File: src/rtl/axi_portal_master.sv
// axi_portal_master
//   AXI-style initiator for the portal bus. Takes one read or write command at
//   a time, issues the AR or AW/W burst, and returns R beats on rdata or the B
//   response on done. A stalled R/B phase is aborted after TIMEOUT idle cycles.
//
// Handshake rule for every ENA/RDY pair: a transfer happens on each rising
// edge where both are high. Every *__ENA this block drives is only ever high
// while its matching RDY is high.
//
// Ports
//   CLK, RST                        clock, synchronous active-high reset
//   cmd__*                          command in (write, byte addr, beats-1)
//   wdata__*                        write-data stream in
//   rdata__*                        read beat out (v, last, resp)
//   done__*                         write completion out (resp)
//   AR__*, AW__*, W__*              AXI request channels out
//   R__*, B__*                      AXI response channels in
//   state_dbg                       current FSM state, for observation
module axi_portal_master #(
  parameter logic [11:0] ID_BASE = 12'd0,
  parameter int unsigned TIMEOUT = 256
) (
  input  logic        CLK,
  input  logic        RST,
  input  logic        cmd__ENA,
  output logic        cmd__RDY,
  input  logic        cmd_write,
  input  logic [31:0] cmd_addr,
  input  logic [3:0]  cmd_len,
  input  logic        wdata__ENA,
  output logic        wdata__RDY,
  input  logic [31:0] wdata_v,
  output logic        rdata__ENA,
  input  logic        rdata__RDY,
  output logic [31:0] rdata_v,
  output logic        rdata_last,
  output logic [1:0]  rdata_resp,
  output logic        done__ENA,
  input  logic        done__RDY,
  output logic [1:0]  done_resp,
  output logic        AR__ENA,
  input  logic        AR__RDY,
  output logic [31:0] AR_addr,
  output logic [11:0] AR_id,
  output logic [3:0]  AR_len,
  output logic        AW__ENA,
  input  logic        AW__RDY,
  output logic [31:0] AW_addr,
  output logic [11:0] AW_id,
  output logic [3:0]  AW_len,
  output logic        W__ENA,
  input  logic        W__RDY,
  output logic [31:0] W_data,
  output logic [11:0] W_id,
  output logic        W_last,
  input  logic        R__ENA,
  output logic        R__RDY,
  input  logic [31:0] R_data,
  input  logic [11:0] R_id,
  input  logic        R_last,
  input  logic [1:0]  R_resp,
  input  logic        B__ENA,
  output logic        B__RDY,
  input  logic [11:0] B_id,
  input  logic [1:0]  B_resp,
  output logic [2:0]  state_dbg
);

  typedef enum logic [2:0] {S_IDLE, S_AR, S_R, S_AW, S_W, S_B} state_t;

  localparam logic [15:0] TMO_LIM = 16'(TIMEOUT);

  state_t      state, state_nxt;
  logic [31:0] addr;
  logic [3:0]  len, cnt;
  logic [11:0] id;
  logic [15:0] tmo;

  logic cnt_zero, tmo_hit, r_abort, b_abort, r_beat, b_beat, txn_done;

  assign cnt_zero  = (cnt == 4'd0);
  assign tmo_hit   = (TIMEOUT != 0) && (tmo == TMO_LIM);
  // A beat presented in the timeout cycle wins over the abort.
  assign r_abort   = (state == S_R) && tmo_hit && !R__ENA;
  assign b_abort   = (state == S_B) && tmo_hit && !B__ENA;
  assign r_beat    = R__ENA && R__RDY;
  assign b_beat    = B__ENA && B__RDY;
  // rdata/done fire exactly once per transaction end (normal or aborted).
  assign txn_done  = ((state == S_R) && rdata__ENA && (r_abort || cnt_zero)) ||
                     ((state == S_B) && done__ENA);
  assign state_dbg = state;

  // State register
  always_ff @(posedge CLK) begin
    if (RST) state <= S_IDLE;
    else     state <= state_nxt;
  end

  // Next-state logic
  always_comb begin
    state_nxt = state;
    case (state)
      S_IDLE: if (cmd__ENA && cmd__RDY) state_nxt = cmd_write ? S_AW : S_AR;
      S_AR:   if (AR__ENA) state_nxt = S_R;
      S_R:    if (txn_done) state_nxt = S_IDLE;
      S_AW:   if (AW__ENA) state_nxt = S_W;
      S_W:    if (W__ENA && cnt_zero) state_nxt = S_B;
      S_B:    if (txn_done) state_nxt = S_IDLE;
      default: state_nxt = S_IDLE;
    endcase
  end

  // Outputs; everything is held at zero while reset is asserted.
  always_comb begin
    cmd__RDY = 1'b0; wdata__RDY = 1'b0;
    rdata__ENA = 1'b0; rdata_v = 32'd0; rdata_last = 1'b0; rdata_resp = 2'b00;
    done__ENA = 1'b0; done_resp = 2'b00;
    AR__ENA = 1'b0; AR_addr = 32'd0; AR_id = 12'd0; AR_len = 4'd0;
    AW__ENA = 1'b0; AW_addr = 32'd0; AW_id = 12'd0; AW_len = 4'd0;
    W__ENA = 1'b0; W_data = 32'd0; W_id = 12'd0; W_last = 1'b0;
    R__RDY = 1'b0; B__RDY = 1'b0;
    if (!RST) begin
      case (state)
        S_IDLE: cmd__RDY = 1'b1;
        S_AR: begin
          AR__ENA = AR__RDY; AR_addr = addr; AR_id = id; AR_len = len;
        end
        S_R: begin
          if (r_abort) begin
            rdata__ENA = rdata__RDY; rdata_last = 1'b1; rdata_resp = 2'b11;
          end else begin
            R__RDY     = rdata__RDY;
            rdata__ENA = R__ENA && rdata__RDY;
            rdata_v    = R_data;
            rdata_last = cnt_zero;
            rdata_resp = ((R_id != id) || (R_last != cnt_zero)) ? 2'b10 : R_resp;
          end
        end
        S_AW: begin
          AW__ENA = AW__RDY; AW_addr = addr; AW_id = id; AW_len = len;
        end
        S_W: begin
          wdata__RDY = W__RDY;
          W__ENA     = wdata__ENA && W__RDY;
          W_data     = wdata_v;
          W_id       = id;
          W_last     = cnt_zero;
        end
        S_B: begin
          if (b_abort) begin
            done__ENA = done__RDY; done_resp = 2'b11;
          end else begin
            B__RDY    = done__RDY;
            done__ENA = B__ENA && done__RDY;
            done_resp = (B_id != id) ? 2'b10 : B_resp;
          end
        end
        default: ;
      endcase
    end
  end

  // Datapath registers
  always_ff @(posedge CLK) begin
    if (RST) begin
      addr <= 32'd0;
      len  <= 4'd0;
      cnt  <= 4'd0;
      id   <= ID_BASE;
      tmo  <= 16'd0;
    end else begin
      if (cmd__ENA && cmd__RDY) begin
        addr <= cmd_addr;
        len  <= cmd_len;
        cnt  <= cmd_len;
      end
      if (((state == S_R && r_beat) || W__ENA) && !cnt_zero)
        cnt <= cnt - 4'd1;
      if (txn_done)
        id <= id + 12'd1;
      // tmo holds at the limit so an abort waiting on rdata/done stays put.
      if (AR__ENA || (state == S_R && r_beat) || (W__ENA && cnt_zero) ||
          (state == S_B && b_beat))
        tmo <= 16'd0;
      else if ((state == S_R || state == S_B) && TIMEOUT != 0 &&
               tmo != TMO_LIM && tmo != 16'hFFFF)
        tmo <= tmo + 16'd1;
    end
  end

endmodule
File: config.mk
export PLATFORM = ihp-sg13g2
export DESIGN_NAME = axi_portal_master
export DESIGN_NICKNAME = d
export VERILOG_FILES = /design/src/rtl/axi_portal_master.sv
export SDC_FILE = /design/constraint.sdc
export NUM_CORES = 1
export LEC_CHECK = 0
export BUFFER_PORTS_ARGS = -buffer_cell sg13g2_buf_4
export CORE_MARGIN = 20
export CORE_UTILIZATION = 45
export DETAILED_ROUTE_END_ITERATION = 8
export MAX_ROUTING_LAYER = Metal4
export PLACE_DENSITY = 0.91
export SLEW_MARGIN = 10
export SYNTH_ARGS = -nofsm -noshare
export SYNTH_HDL_FRONTEND = slang
export SYNTH_SLANG_ARGS = --single-unit
File: constraint.sdc
create_clock -name CLK -period 1.8 [get_ports CLK]
set_input_delay 0.36 -clock CLK [delete_from_list [all_inputs] [get_ports CLK]]
set_output_delay 0.36 -clock CLK [all_outputs]
set_load 0.05 [all_outputs]
# --- Word level (Yosys, flattened, before mapping) ---
# Cells that the tools add are included.
totals:
  ff_bits: 71
  mem_count: 0
  mem_bits_ro: 0
  ramBits: 0
  latchBits: 0
  wordCells: 124
classes:
  n_lt_le_gt_ge: 0
  bitwise: 0
  div: 0
  addsub: 3
  shifts: 0
  n_reduce_logical: 36
  n_mux: 63
  n_mul: 0
  eq_ne: 16
op_table:
  columns: ["cell", "count"]
  rows:
  - ["$mux W32", 9]
  - ["$mux W12", 6]
  - ["$mux W1", 27]
  - ["$mux W4", 6]
  - ["$ne A12 B12 Y1", 2]
  - ["$logic_and A1 B1 Y1", 19]
  - ["$mux W2", 9]
  - ["$add A16 B1 Y16 const B", 1]
  - ["$eq A16 B9 Y1 const B", 1]
  - ["$ne A16 B16 Y1 const B", 1]
  - ["$ne A16 B9 Y1 const B", 1]
  - ["$mux W3", 5]
  - ["$pmux W3 S5", 1]
  - ["$add A12 B1 Y12 const B", 1]
  - ["$logic_or A1 B1 Y1", 8]
  - ["$ne A2 B2 Y1 const B", 4]
  - ["$eq A3 B2 Y1 const B", 2]
  - ["$eq A3 B3 Y1 const B", 2]
  - ["$reduce_and A5 Y1", 1]
  - ["$logic_not A4 Y1", 1]
  - ["$reduce_or A2 Y1", 2]
  - ["$sub A4 B1 Y4 const B", 1]
  - ["$eq A3 B1 Y1 const B", 1]
  - ["$logic_not A1 Y1", 3]
  - ["other kinds (4)", 4]

# --- Logic depth before layout (Yosys ltp) ---
# Gate-level depths: netlist (run 1).
logic_depth:
  ltp_word: 12
  ltp_mapped: 10
  depth_no_buf: 7

# --- Worst setup path after synthesis (run 1) ---
# Ideal clock, no wire load.
synth_timing:
  path_kind: "register to output"
  from: "register state[1] (netlist: state_dbg[1])"
  to: "output port AW_id[0]"
  t_required_ps: 1440
  setup_slack_ps: 42
  stages_incl_launch_ff: 6
  path_buffers: 2
  t_arrival_ps: 1398
  cell_sequence: "dfrbpq_1 -> buf_2 -> nor2b_1 -> nand2_1 -> buf_1 -> nor3_1"
synth_between:
  elab_chain_len: 3
synth_lines:
  columns: ["item", "line", "text"]
  rows:
  - ["from (decl)", "73", "state_t state, state_nxt;"]
  - ["from (signal assigned)", "96", "else state <= state_nxt;"]
  - ["$eq A3 B2 Y1", "123", "case (state)"]
  - ["$mux W12", "123", null]
  - ["$mux W12", "122", "if (!RST) begin"]
  - ["to (decl)", "49", "output logic [11:0] AW_id,"]
# Every way passes these cells.

# --- Worst setup path in the final report (run 1) ---
layout_timing:
  from: "register tmo[11]"
  to: "output port rdata_v[14]"
layout_between:
  elab_chain_len: 6
layout_lines:
  columns: ["item", "line", "text"]
  rows:
  - ["from (decl)", "77", "logic [15:0] tmo;"]
  - ["from (signal assigned)", "187", "tmo <= tmo + 16'd1;"]
  - ["$eq A16 B9 Y1", "82", "assign tmo_hit = (TIMEOUT != 0) && (tmo == TMO_LIM);"]
  - ["$logic_and A1 B1 Y1 (2 in series)", "84", "assign r_abort = (state == S_R) && tmo_hit && !R__ENA;"]
  - ["$mux W32", "129", "if (r_abort) begin"]
  - ["$mux W32", "123", null]
  - ["$mux W32", "122", null]
  - ["to (decl)", "35", "output logic [31:0] rdata_v,"]
# Every way passes these cells.

==> out/qor.csv, run 1 <==
metric;value;unit
maxCapViolCount;0;
synth-seq-cells;71;
antenna_found_initial;0;
track_usage;18.8;%
clockBufferDepth;2;
initial_core_util;46.4;%
ys_top_cells_by_count;111 x nor2_1, 107 x and2_1, 86 x nand2_1;
synthCells;663;
synth_top_area_share;39.4;%
routabilityCongestion;0.826;
rr_startpoint;tmo[11];
taps;0;
hp-class;in -> reg;
final_area;15700;sq um
r2r_end;id[1];
ys_seq_area_share;39.4;%
slew_headroom;84.5;%
cp_max_fo;8;
vias;6418;
tightest_slew;388;ps
final.hold.worst_slack;222;ps
cts_made_buffers;17;
r2r_setup_slack;60;ps
io_buffers;330;
startpoint;tmo[11];
drc;0;
violations;max-fanout violations, negative setup slack;
synth_area_per_cell;13.3;sq um
syn_to_final_growth;77.9;%
rr_worst_depth;10;
hold_viol_final;0;
vias_per_cell;5.72;
synth_area_leaders;dfrbpq_1 39%, and2_1 11%, nor2_1 9.1%;
period_share;102;%
die_h;180;microns
cts_hold_buf;0;
synth_area;8820;sq um
critPathArrivalTime;1480;ps
core_area;19000;sq um
globalRouteOverflowTotal;0;
dr.pass1.iters;5;
synthFlopType;dfrbpq_1;
timing.final.ws_setup;-36.4;ps
cts_tree;done;
setup_viol;28;
rows;36;
nets;1256;
ir_drop;0.00638;V
synth_cell_types;34;
clk_pin_slew_worst_paths;30;ps
powerDensity;313;nW/um^2
drv_fanout;1;
required;1440;ps
clock.fmax;545;MHz
wl_metal2;19800;microns
wl_metal3;13100;microns
wl_per_cell;31.4;microns
synth_most_common_cell;nor2_1;
dieArea;32400;sq um
grt_pass1_vias;5985;
final_max_slew_viol_count;0;
fin_skew;5.90;ps
cts-htree-levels;4;
synth_top_cell_by_area;dfrbpq_1;
grt_start_max_net_pins;17;
period_needed;1840;ps
p_leak;0.404;uW
grt_pass1_wl;48300;microns
ys_warn_count;1;
wl_metal4;2380;microns
start_kind;flop;
end_kind;output port;
cts-root-buf;buf_8;
diodes;0;
crit_type;reg -> out;
dieWidth;180;microns
dp_hpwl;27200;microns
antenna_left;0;
num_io_pins;331;
rsz0062_at_grt;yes;
outcome;finished with violations;
drive_gt1_share;37.6;%
preCtsSetupSlack;109;ps
place_area;14300;sq um
clock-sinks;71;
crit_end;rdata_v[14];
clk_latency;300;ps
drt_iter0_drc;690;
wirelength;35300;microns
final_core_util;82.6;%
[sequential cells by signal, summed over array words and instances (netlist names)]
name	flops
addr	32
tmo	16
id	12
cnt	4
len	4
state_dbg	3
[through the flow]
step / power (uW) / TNS, ps / instances
2_1_floorplan: 2610 / 0 / 733
3_3_place_gp: 2920 / 0 / 1080
3_5_place_dp: 2930 / 0 / 1081
4_1_cts: 4860 / 0 / 1113
5_1_grt: 5030 / -2460 / 1122
6_report: 4910 / -514 / 1122
[timing repair]
| action | in CTS | in global routing |
|---|---|---|
| pin swaps | 7 | 33 |
| endpoints found under the setup margin | 130 | 120 |
| setup buffers | 6 | 9 |
| hold endpoints to repair | 0 | 0 |
| resized for setup | 29 | 65 |
[metal layers]
layer / up-vias / track usage [%] / part of all wire, %
Metal1: 3041 / - / -
Metal2: 3032 / 37.3 / 56
Metal3: 345 / 18.2 / 37
Metal4: 0 / 0.963 / 6.8
Metal5: - / - / 0
[cell families after synthesis]
kind of cell / count (synthesis) / synth area share, %
and+or+nand+nor: 390 / 37.8
AOI/OAI and AO/OA: 91 / 9.79
DFF: 71 / 39.4
buffers and inverters: 69 / 6.07
xor gates and xnor gates: 38 / 6.25
muxes: 3 / 0.617
other: 1 / 0.0823
[worst min-delay path by stage]
stage / startpoint / end / slack, ps / depth (start not counted)
3_5_place_dp: addr[24] / addr[24] / 320 / 2
2_1_floorplan: addr[31] / addr[31] / 290 / 2
5_1_grt: cmd_addr[27] / addr[27] / 200 / 3
6_report: cmd_addr[27] / addr[27] / 220 / 3
3_3_place_gp: addr[24] / addr[24] / 310 / 2
4_1_cts: cmd_addr[27] / addr[27] / 210 / 3
[placed cells by master, fill, tap and decap left out, types with 3 or more instances in the layout]
master,count
a21o_1,3
a21oi_1,22
a21oi_2,7
a22oi_1,3
and2_1,105
and3_1,5
buf_1,62
buf_16,16
buf_2,19
buf_4,305
buf_8,38
dfrbpq_1,59
dfrbpq_2,12
inv_1,18
mux2_1,3
nand2_1,85
nand2_2,3
nand2b_1,5
nand3_1,16
nand3b_1,5
nand4_1,14
nor2_1,102
nor2_2,9
nor2b_1,5
nor3_1,10
nor3_2,3
nor4_2,5
o21ai_1,55
or3_1,6
tiehi,71
xnor2_1,30
xor2_1,8
[power breakdown]
| group | switching, uW | internal (uW) |
|---|---|---|
| Sequential | 28.2 | 2250 |
| Combinational | 384 | 339 |
| Clock | 558 | 1340 |
| Total | 970 | 3940 |
[critical path: stages (launching register included)]
cell and delay (ps):
dfrbpq_2 200, nor4_2 180, nand4_1 200, nor3_2 170
nor2_2 130, buf_8 110, and2_1 100, buf_8 100
[layout make-up]
type | instances | area (sq um)
repair buffers | 423 | 5920
multi-input cells | 522 | 4910
flip-flops and latches | 71 | 3500
fillers | 626 | 3310
clock buffers | 17 | 749
tie cells | 71 | 515
clock inverters | 9 | 49.0
inverters | 9 | 49.0
Note: power is estimated with default switching activity, not from simulation.
==> run 2: changes to the inputs <==
--- a/config.mk
+++ b/config.mk
@@ -6,7 +6,7 @@
 export NUM_CORES = 1
 export LEC_CHECK = 0
 export BUFFER_PORTS_ARGS = -buffer_cell sg13g2_buf_4
-export CORE_MARGIN = 20
+export CORE_MARGIN = 24
 export CORE_UTILIZATION = 45
 export DETAILED_ROUTE_END_ITERATION = 8
 export MAX_ROUTING_LAYER = Metal4
==> run 2 against run 1 <==
  * Global-route usage shrank 0.97 points
  * Design area shrank 0.66%
  * Worst hold slack gained 5.9 ps
  * Core utilization decreased by 0.54 points
  * Setup slack got worse by 48 ps
  * Critical path depth is the same
  * Register-to-register slack worse by 30 ps
  * Largest power group unchanged
  * The run still ends with max-fanout violations, negative setup slack unresolved
  * Clock power hardly changed
==> out/qor.csv, run 2 (synthesized netlist as in run 1, its figures left out) <==
metric;value;unit;change
clock-sinks;71;;unchanged
critical_path.max_stage_delay;210;ps;about the same
vias_per_cell;5.77;;+0.85%
dieArea;35400;sq um;+9.1%
antenna_left;0;;unchanged
num_io_pins;331;;unchanged
start_kind;flop;;
hold_depth;3;;unchanged
cts_made_buffers;17;;unchanged
dp_cells;1081;;unchanged
cts_hold_buf;0;;unchanged
p_total;4890;uW;-0.33%
cts-htree-levels;4;;unchanged
worst-path-buf-inv;2;;unchanged
largest_reg_flops;32;;unchanged
clk_latency;290;ps;about the same
core_area;19000;sq um;unchanged
taps;0;;unchanged
nets;1259;;+0.24%
io_buffers;330;;unchanged
rows;36;;unchanged
globalRouteOverflowTotal;0;;unchanged
dp_hpwl;28800;microns;+5.9%
clockBufferDepth;2;;unchanged
diodes;0;;unchanged
grt_pass1_vias;5954;;-0.52%
drive_gt1_share;36.9;%;-0.72 points
ir_drop;0.00491;V;-23%
wl_per_cell;33.2;microns;+5.5%
tightest_slew;365;ps;-23.5 ps
regMostFlops;addr;;
maxCapViolCount;0;;unchanged
drv_fanout;1;;unchanged
rr_worst_depth;10;;unchanged
clk_pin_slew_worst_paths;30;ps;about the same
period_needed;1880;ps;+47.8 ps
grt_start_max_net_pins;17;;unchanged
fin_cells;1125;;+0.27%
reg_top3;addr: 32 flops, tmo: 16 flops, id: 12 flops;;
powerDensity;314;nW/um^2;+0.33%
end_kind;output port;;
cts_tree;done;;
critPathArrivalTime;1520;ps;+40 ps
rsz0062_at_grt;yes;;
vias;6490;;+1.1%
final_max_slew_viol_count;0;;unchanged
initial_core_util;46.4;%;unchanged
cts-root-buf;buf_8;;
dr.pass1.iters;5;;unchanged
crit_cells;7;;unchanged
crit_path_top_delay_cell;nand4_1;;
p_leak;0.399;uW;-1.3%
layout_commonest_cell;buf_4;;
period_share;105;%;+2.7 points
slew_headroom;85.5;%;+0.94 points
drt_iter0_drc;586;;-15%
track_usage;17.8;%;-0.97 points
cp_max_fo;6;;-2
drc;0;;unchanged
required;1440;ps;about the same
die_h;188;microns;+4.4%
wirelength;37300;microns;+5.8%
antenna_found_initial;0;;unchanged
crit_type;reg -> out;;
final_cell_mix;307 x buf_4, 104 x and2_1, 103 x nor2_1;;
clock.fmax;531;MHz;-2.5%
cp_top_family;simple AND/OR/NAND/NOR gates;;
path_cells;nor4_2 > nand4_1 > nor3_2 > nor2_2 > buf_2 > and2_1 > buf_8;;
violations;max-fanout violations, negative setup slack;;
outcome;finished with violations;;
routabilityCongestion;0.839;;+1.6%
grt_pass1_wl;49900;microns;+3.3%
setup_viol;33;;+18%
hp-class;in -> reg;;
fin_skew;6.60;ps;+0.700 ps
dieWidth;188;microns;+4.4%
hold_viol_final;0;;unchanged
final.hold.worst_slack;228;ps;+5.93 ps
timing.final.ws_setup;-84.2;ps;-47.8 ps
syn_to_final_growth;76.7;%;
## run 2: cell count changes in the layout (fill, tap and decap cells not counted), sizes merged
cell / delta
buf: +3
## run 2: per-stage QoR
step | util, % | setup WS [ps] | setup TNS, ps | instance area (sq um)
after floorplan | - | 41.6 | 0 | 9330
after global routing | 82.0 | -176 | -5660 | 15600
after detailed placement | 74.8 | 87.6 | 0 | 14200
final | 82.0 | -84.2 | -2260 | 15600
after CTS | 79.5 | -16.4 | -38.2 | 15100
after global placement | 74.8 | 103 | 0 | 14200
## run 2: final timing paths
path | slack (ps) | startpoint | to
setup / recovery | -80 | tmo[13] | rdata_v[19]
hold / removal | 230 | cmd_addr[6] | addr[6]
setup reg to reg | 30 | tmo[13] | id[8]
hold reg to reg | 320 | addr[2] | addr[2]
## run 2: report_power, final
group          total, uW  internal, uW  switching (uW)
combinational        704           329             375
sequential          2290          2250            31.0
clock               1900          1340             558
total               4890          3930             964
## run 2: worst reg2reg max path, stage delays in order, from the launching register on
cell and delay (ps):
dfrbpq_2 200, nor4_2 150, nand4_1 210, nor3_2 200
buf_1 110, or2_1 90, buf_1 110, a21oi_2 140
buf_4 130, or3_1 170, a21oi_1 100
## run 2: layer usage
layer	global-route usage (%)	routed length, microns	vias up
Metal5	-	0	-
Metal3	16.8	13500	384
Metal1	-	-	3048
Metal2	36.0	21000	3058
Metal4	0.946	2800	0
## run 2: what timing repair did
action | in CTS | in global routing
endpoints found under the hold margin | 0 | 0
resized for setup | 15 | 68
setup endpoints to repair | 121 | 148
setup buffers | 3 | 15
pin swaps | 3 | 38
gates cloned | 0 | 0
## run 2: layout make-up
class / count / area (sq um)
multi-input combinational: 522 / 4900
clock buffer: 17 / 749
sequential: 71 / 3510
fill: 657 / 3410
inverter: 9 / 49.0
timing repair buffer: 426 / 5820
clock inverter: 9 / 49.0
tie: 71 / 515
==> run 3: changes to the inputs <==
--- a/config.mk
+++ b/config.mk
@@ -6,10 +6,10 @@
 export NUM_CORES = 1
 export LEC_CHECK = 0
 export BUFFER_PORTS_ARGS = -buffer_cell sg13g2_buf_4
+export CAP_MARGIN = 20
 export CORE_MARGIN = 24
 export CORE_UTILIZATION = 45
 export DETAILED_ROUTE_END_ITERATION = 8
-export MAX_ROUTING_LAYER = Metal4
 export PLACE_DENSITY = 0.91
 export SLEW_MARGIN = 10
 export SYNTH_ARGS = -nofsm -noshare
==> run 3 against run 2 <==
  * The run still ends with max-fanout violations, negative setup slack unresolved
  * Clock power about the same
  * Critical path type unchanged
  * Setup slack better by 26 ps
  * Largest power group unchanged
  * Die area is the same
  * Routed wire length increased by 1.2%
  * Clock skew up 10 ps
  * First-iteration DRC count unchanged
  * Via count grew 1.1%
  * Count of clock-buffer cells in the layout did not move
  * Worst hold slack got worse by 5.1 ps
==> out/qor.csv, run 3 (synthesized netlist as in run 1, its figures left out) <==
metric;value;unit;change
powerDensity;315;nW/um^2;+0.38%
crit_cells;7;;unchanged
regMostFlops;addr;;
n_fill_cell;657;;unchanged
tightest_slew;389;ps;+24.7 ps
dp_hpwl;28800;microns;unchanged
slew_headroom;84.5;%;-0.98 points
initial_core_util;46.4;%;unchanged
violations;max-fanout violations, negative setup slack;;
ir_drop;0.00498;V;+1.6%
required;1440;ps;about the same
dieArea;35400;sq um;unchanged
rr_worst_depth;10;;unchanged
cts-root-buf;buf_8;;
clk_latency;300;ps;about the same
drc;0;;unchanged
reg_top3;addr: 32 flops, tmo: 16 flops, id: 12 flops;;
vias;6564;;+1.1%
worst-path-buf-inv;2;;unchanged
clock.fmax;538;MHz;+1.4%
cts_tree;done;;
clockBufferDepth;2;;unchanged
io_buffers;330;;unchanged
num_io_pins;331;;unchanged
path_cells;nor4_2 > nand4_1 > nor3_2 > nor2_2 > buf_2 > and2_1 > buf_8;;
crit_path_top_delay_cell;dfrbpq_2;;
final_area;15600;sq um;about the same
rsz0062_at_grt;yes;;
wl_metal2;21500;microns;+2.7%
wl_per_cell;33.6;microns;+1.2%
timing.final.ws_setup;-58.2;ps;+26.0 ps
drt_iter0_drc;586;;unchanged
rows;36;;unchanged
cts_hold_buf;0;;unchanged
fin_skew;16.9;ps;+10.3 ps
cts-htree-levels;4;;unchanged
nets;1259;;unchanged
p_leak;0.398;uW;-0.14%
grt_pass1_vias;5910;;-0.74%
critPathArrivalTime;1500;ps;-20 ps
fin_cells;1125;;unchanged
diodes;0;;unchanged
antenna_left;0;;unchanged
routabilityCongestion;0.664;;-21%
layout_commonest_cell;buf_4;;
dp_cells;1081;;unchanged
clock-sinks;71;;unchanged
setup_viol;34;;+3.0%
maxCapViolCount;0;;unchanged
final_max_slew_viol_count;0;;unchanged
outcome;finished with violations;;
die_h;188;microns;unchanged
dr.pass1.iters;5;;unchanged
syn_to_final_growth;76.7;%;about the same
wirelength;37800;microns;+1.2%
period_needed;1860;ps;-26.0 ps
largest_reg_flops;32;;unchanged
cp_max_fo;6;;unchanged
wl_metal4;2590;microns;-7.4%
final_cell_mix;307 x buf_4, 104 x and2_1, 103 x nor2_1;;
taps;0;;unchanged
start_kind;flop;;
period_share;103;%;-1.4 points
grt_pass1_wl;49900;microns;about the same
hp-class;in -> reg;;
crit_type;reg -> out;;
globalRouteOverflowTotal;0;;unchanged
hold_viol_final;0;;unchanged
hold_depth;3;;unchanged
end_kind;output port;;
critical_path.max_stage_delay;200;ps;about the same
antenna_found_initial;0;;unchanged
drive_gt1_share;36.7;%;-0.18 points
wl_metal3;13600;microns;+0.80%
place_area;14200;sq um;unchanged
vias_per_cell;5.83;;+1.1%
cts_made_buffers;17;;unchanged
core_area;19000;sq um;unchanged
grt_start_max_net_pins;17;;unchanged
cp_top_family;simple AND/OR/NAND/NOR gates;;
clk_pin_slew_worst_paths;30;ps;about the same
drv_fanout;1;;unchanged
dieWidth;188;microns;unchanged
track_usage;12.9;%;-5.0 points
[run 3: cell count changes in the layout (fill, tap and decap cells not counted)]
cell,before,now
dfrbpq_1,53,55
dfrbpq_2,18,16
[run 3: area by class of cell]
type	instances	area [sq um]	area share [%]
Tie cell	71	515	3.31
Clock buffer	17	749	4.81
Clock inverter	9	49.0	0.314
Inverter	9	49.0	0.314
Timing Repair Buffer	426	5820	37.3
Sequential cell	71	3510	22.5
Multi-Input combinational cell	522	4900	31.4
[run 3: worst paths after layout]
path                 end          from  slack (ps)
max          rdata_v[20]       tmo[13]         -60
min             addr[31]  cmd_addr[31]         220
max reg2reg        id[6]       tmo[13]          30
min reg2reg      addr[2]       addr[2]         320
[run 3: per-layer routing]
metal	up-vias	GRT usage [%]	part of all wire, %
Metal5	-	0	0
Metal3	385	16.8	36
Metal2	3134	36.6	57
Metal4	0	0.361	6.9
Metal1	3045	-	-
[run 3: what timing repair did]
| action | CTS | global route |
|---|---|---|
| setup endpoints to repair | 121 | 145 |
| cloned | 0 | 0 |
| gates resized for setup | 15 | 66 |
| setup buffers | 3 | 15 |
| hold endpoints to repair | 0 | 0 |
| pin swaps | 3 | 38 |
[run 3: power by group]
part | total, uW | internal [uW] | switching (uW)
logic | 704 | 329 | 375
registers | 2290 | 2250 | 31.1
clock network | 1920 | 1340 | 574
total | 4910 | 3930 | 981
[run 3: worst reg2reg max path: stages, from the launching register on]
cell and delay, ps:
dfrbpq_2 200, nor4_2 150, nand4_1 200, nor3_2 190, buf_1 120, or2_1 100
buf_1 120, a21oi_2 140, buf_2 150, or3_1 170, a21oi_1 100
[run 3: stage by stage]
stage	TNS [ps]	total power, uW	setup slack, ps	hold slack [ps]	utilization [%]
2_1_floorplan	0	2610	41.6	295	-
3_3_place_gp	0	2910	103	311	74.8
3_5_place_dp	0	2930	87.6	314	74.8
4_1_cts	-38.2	4850	-16.4	209	79.5
5_1_grt	-6860	5030	-176	184	82.0
6_report	-1350	4910	-58.2	223	82.0
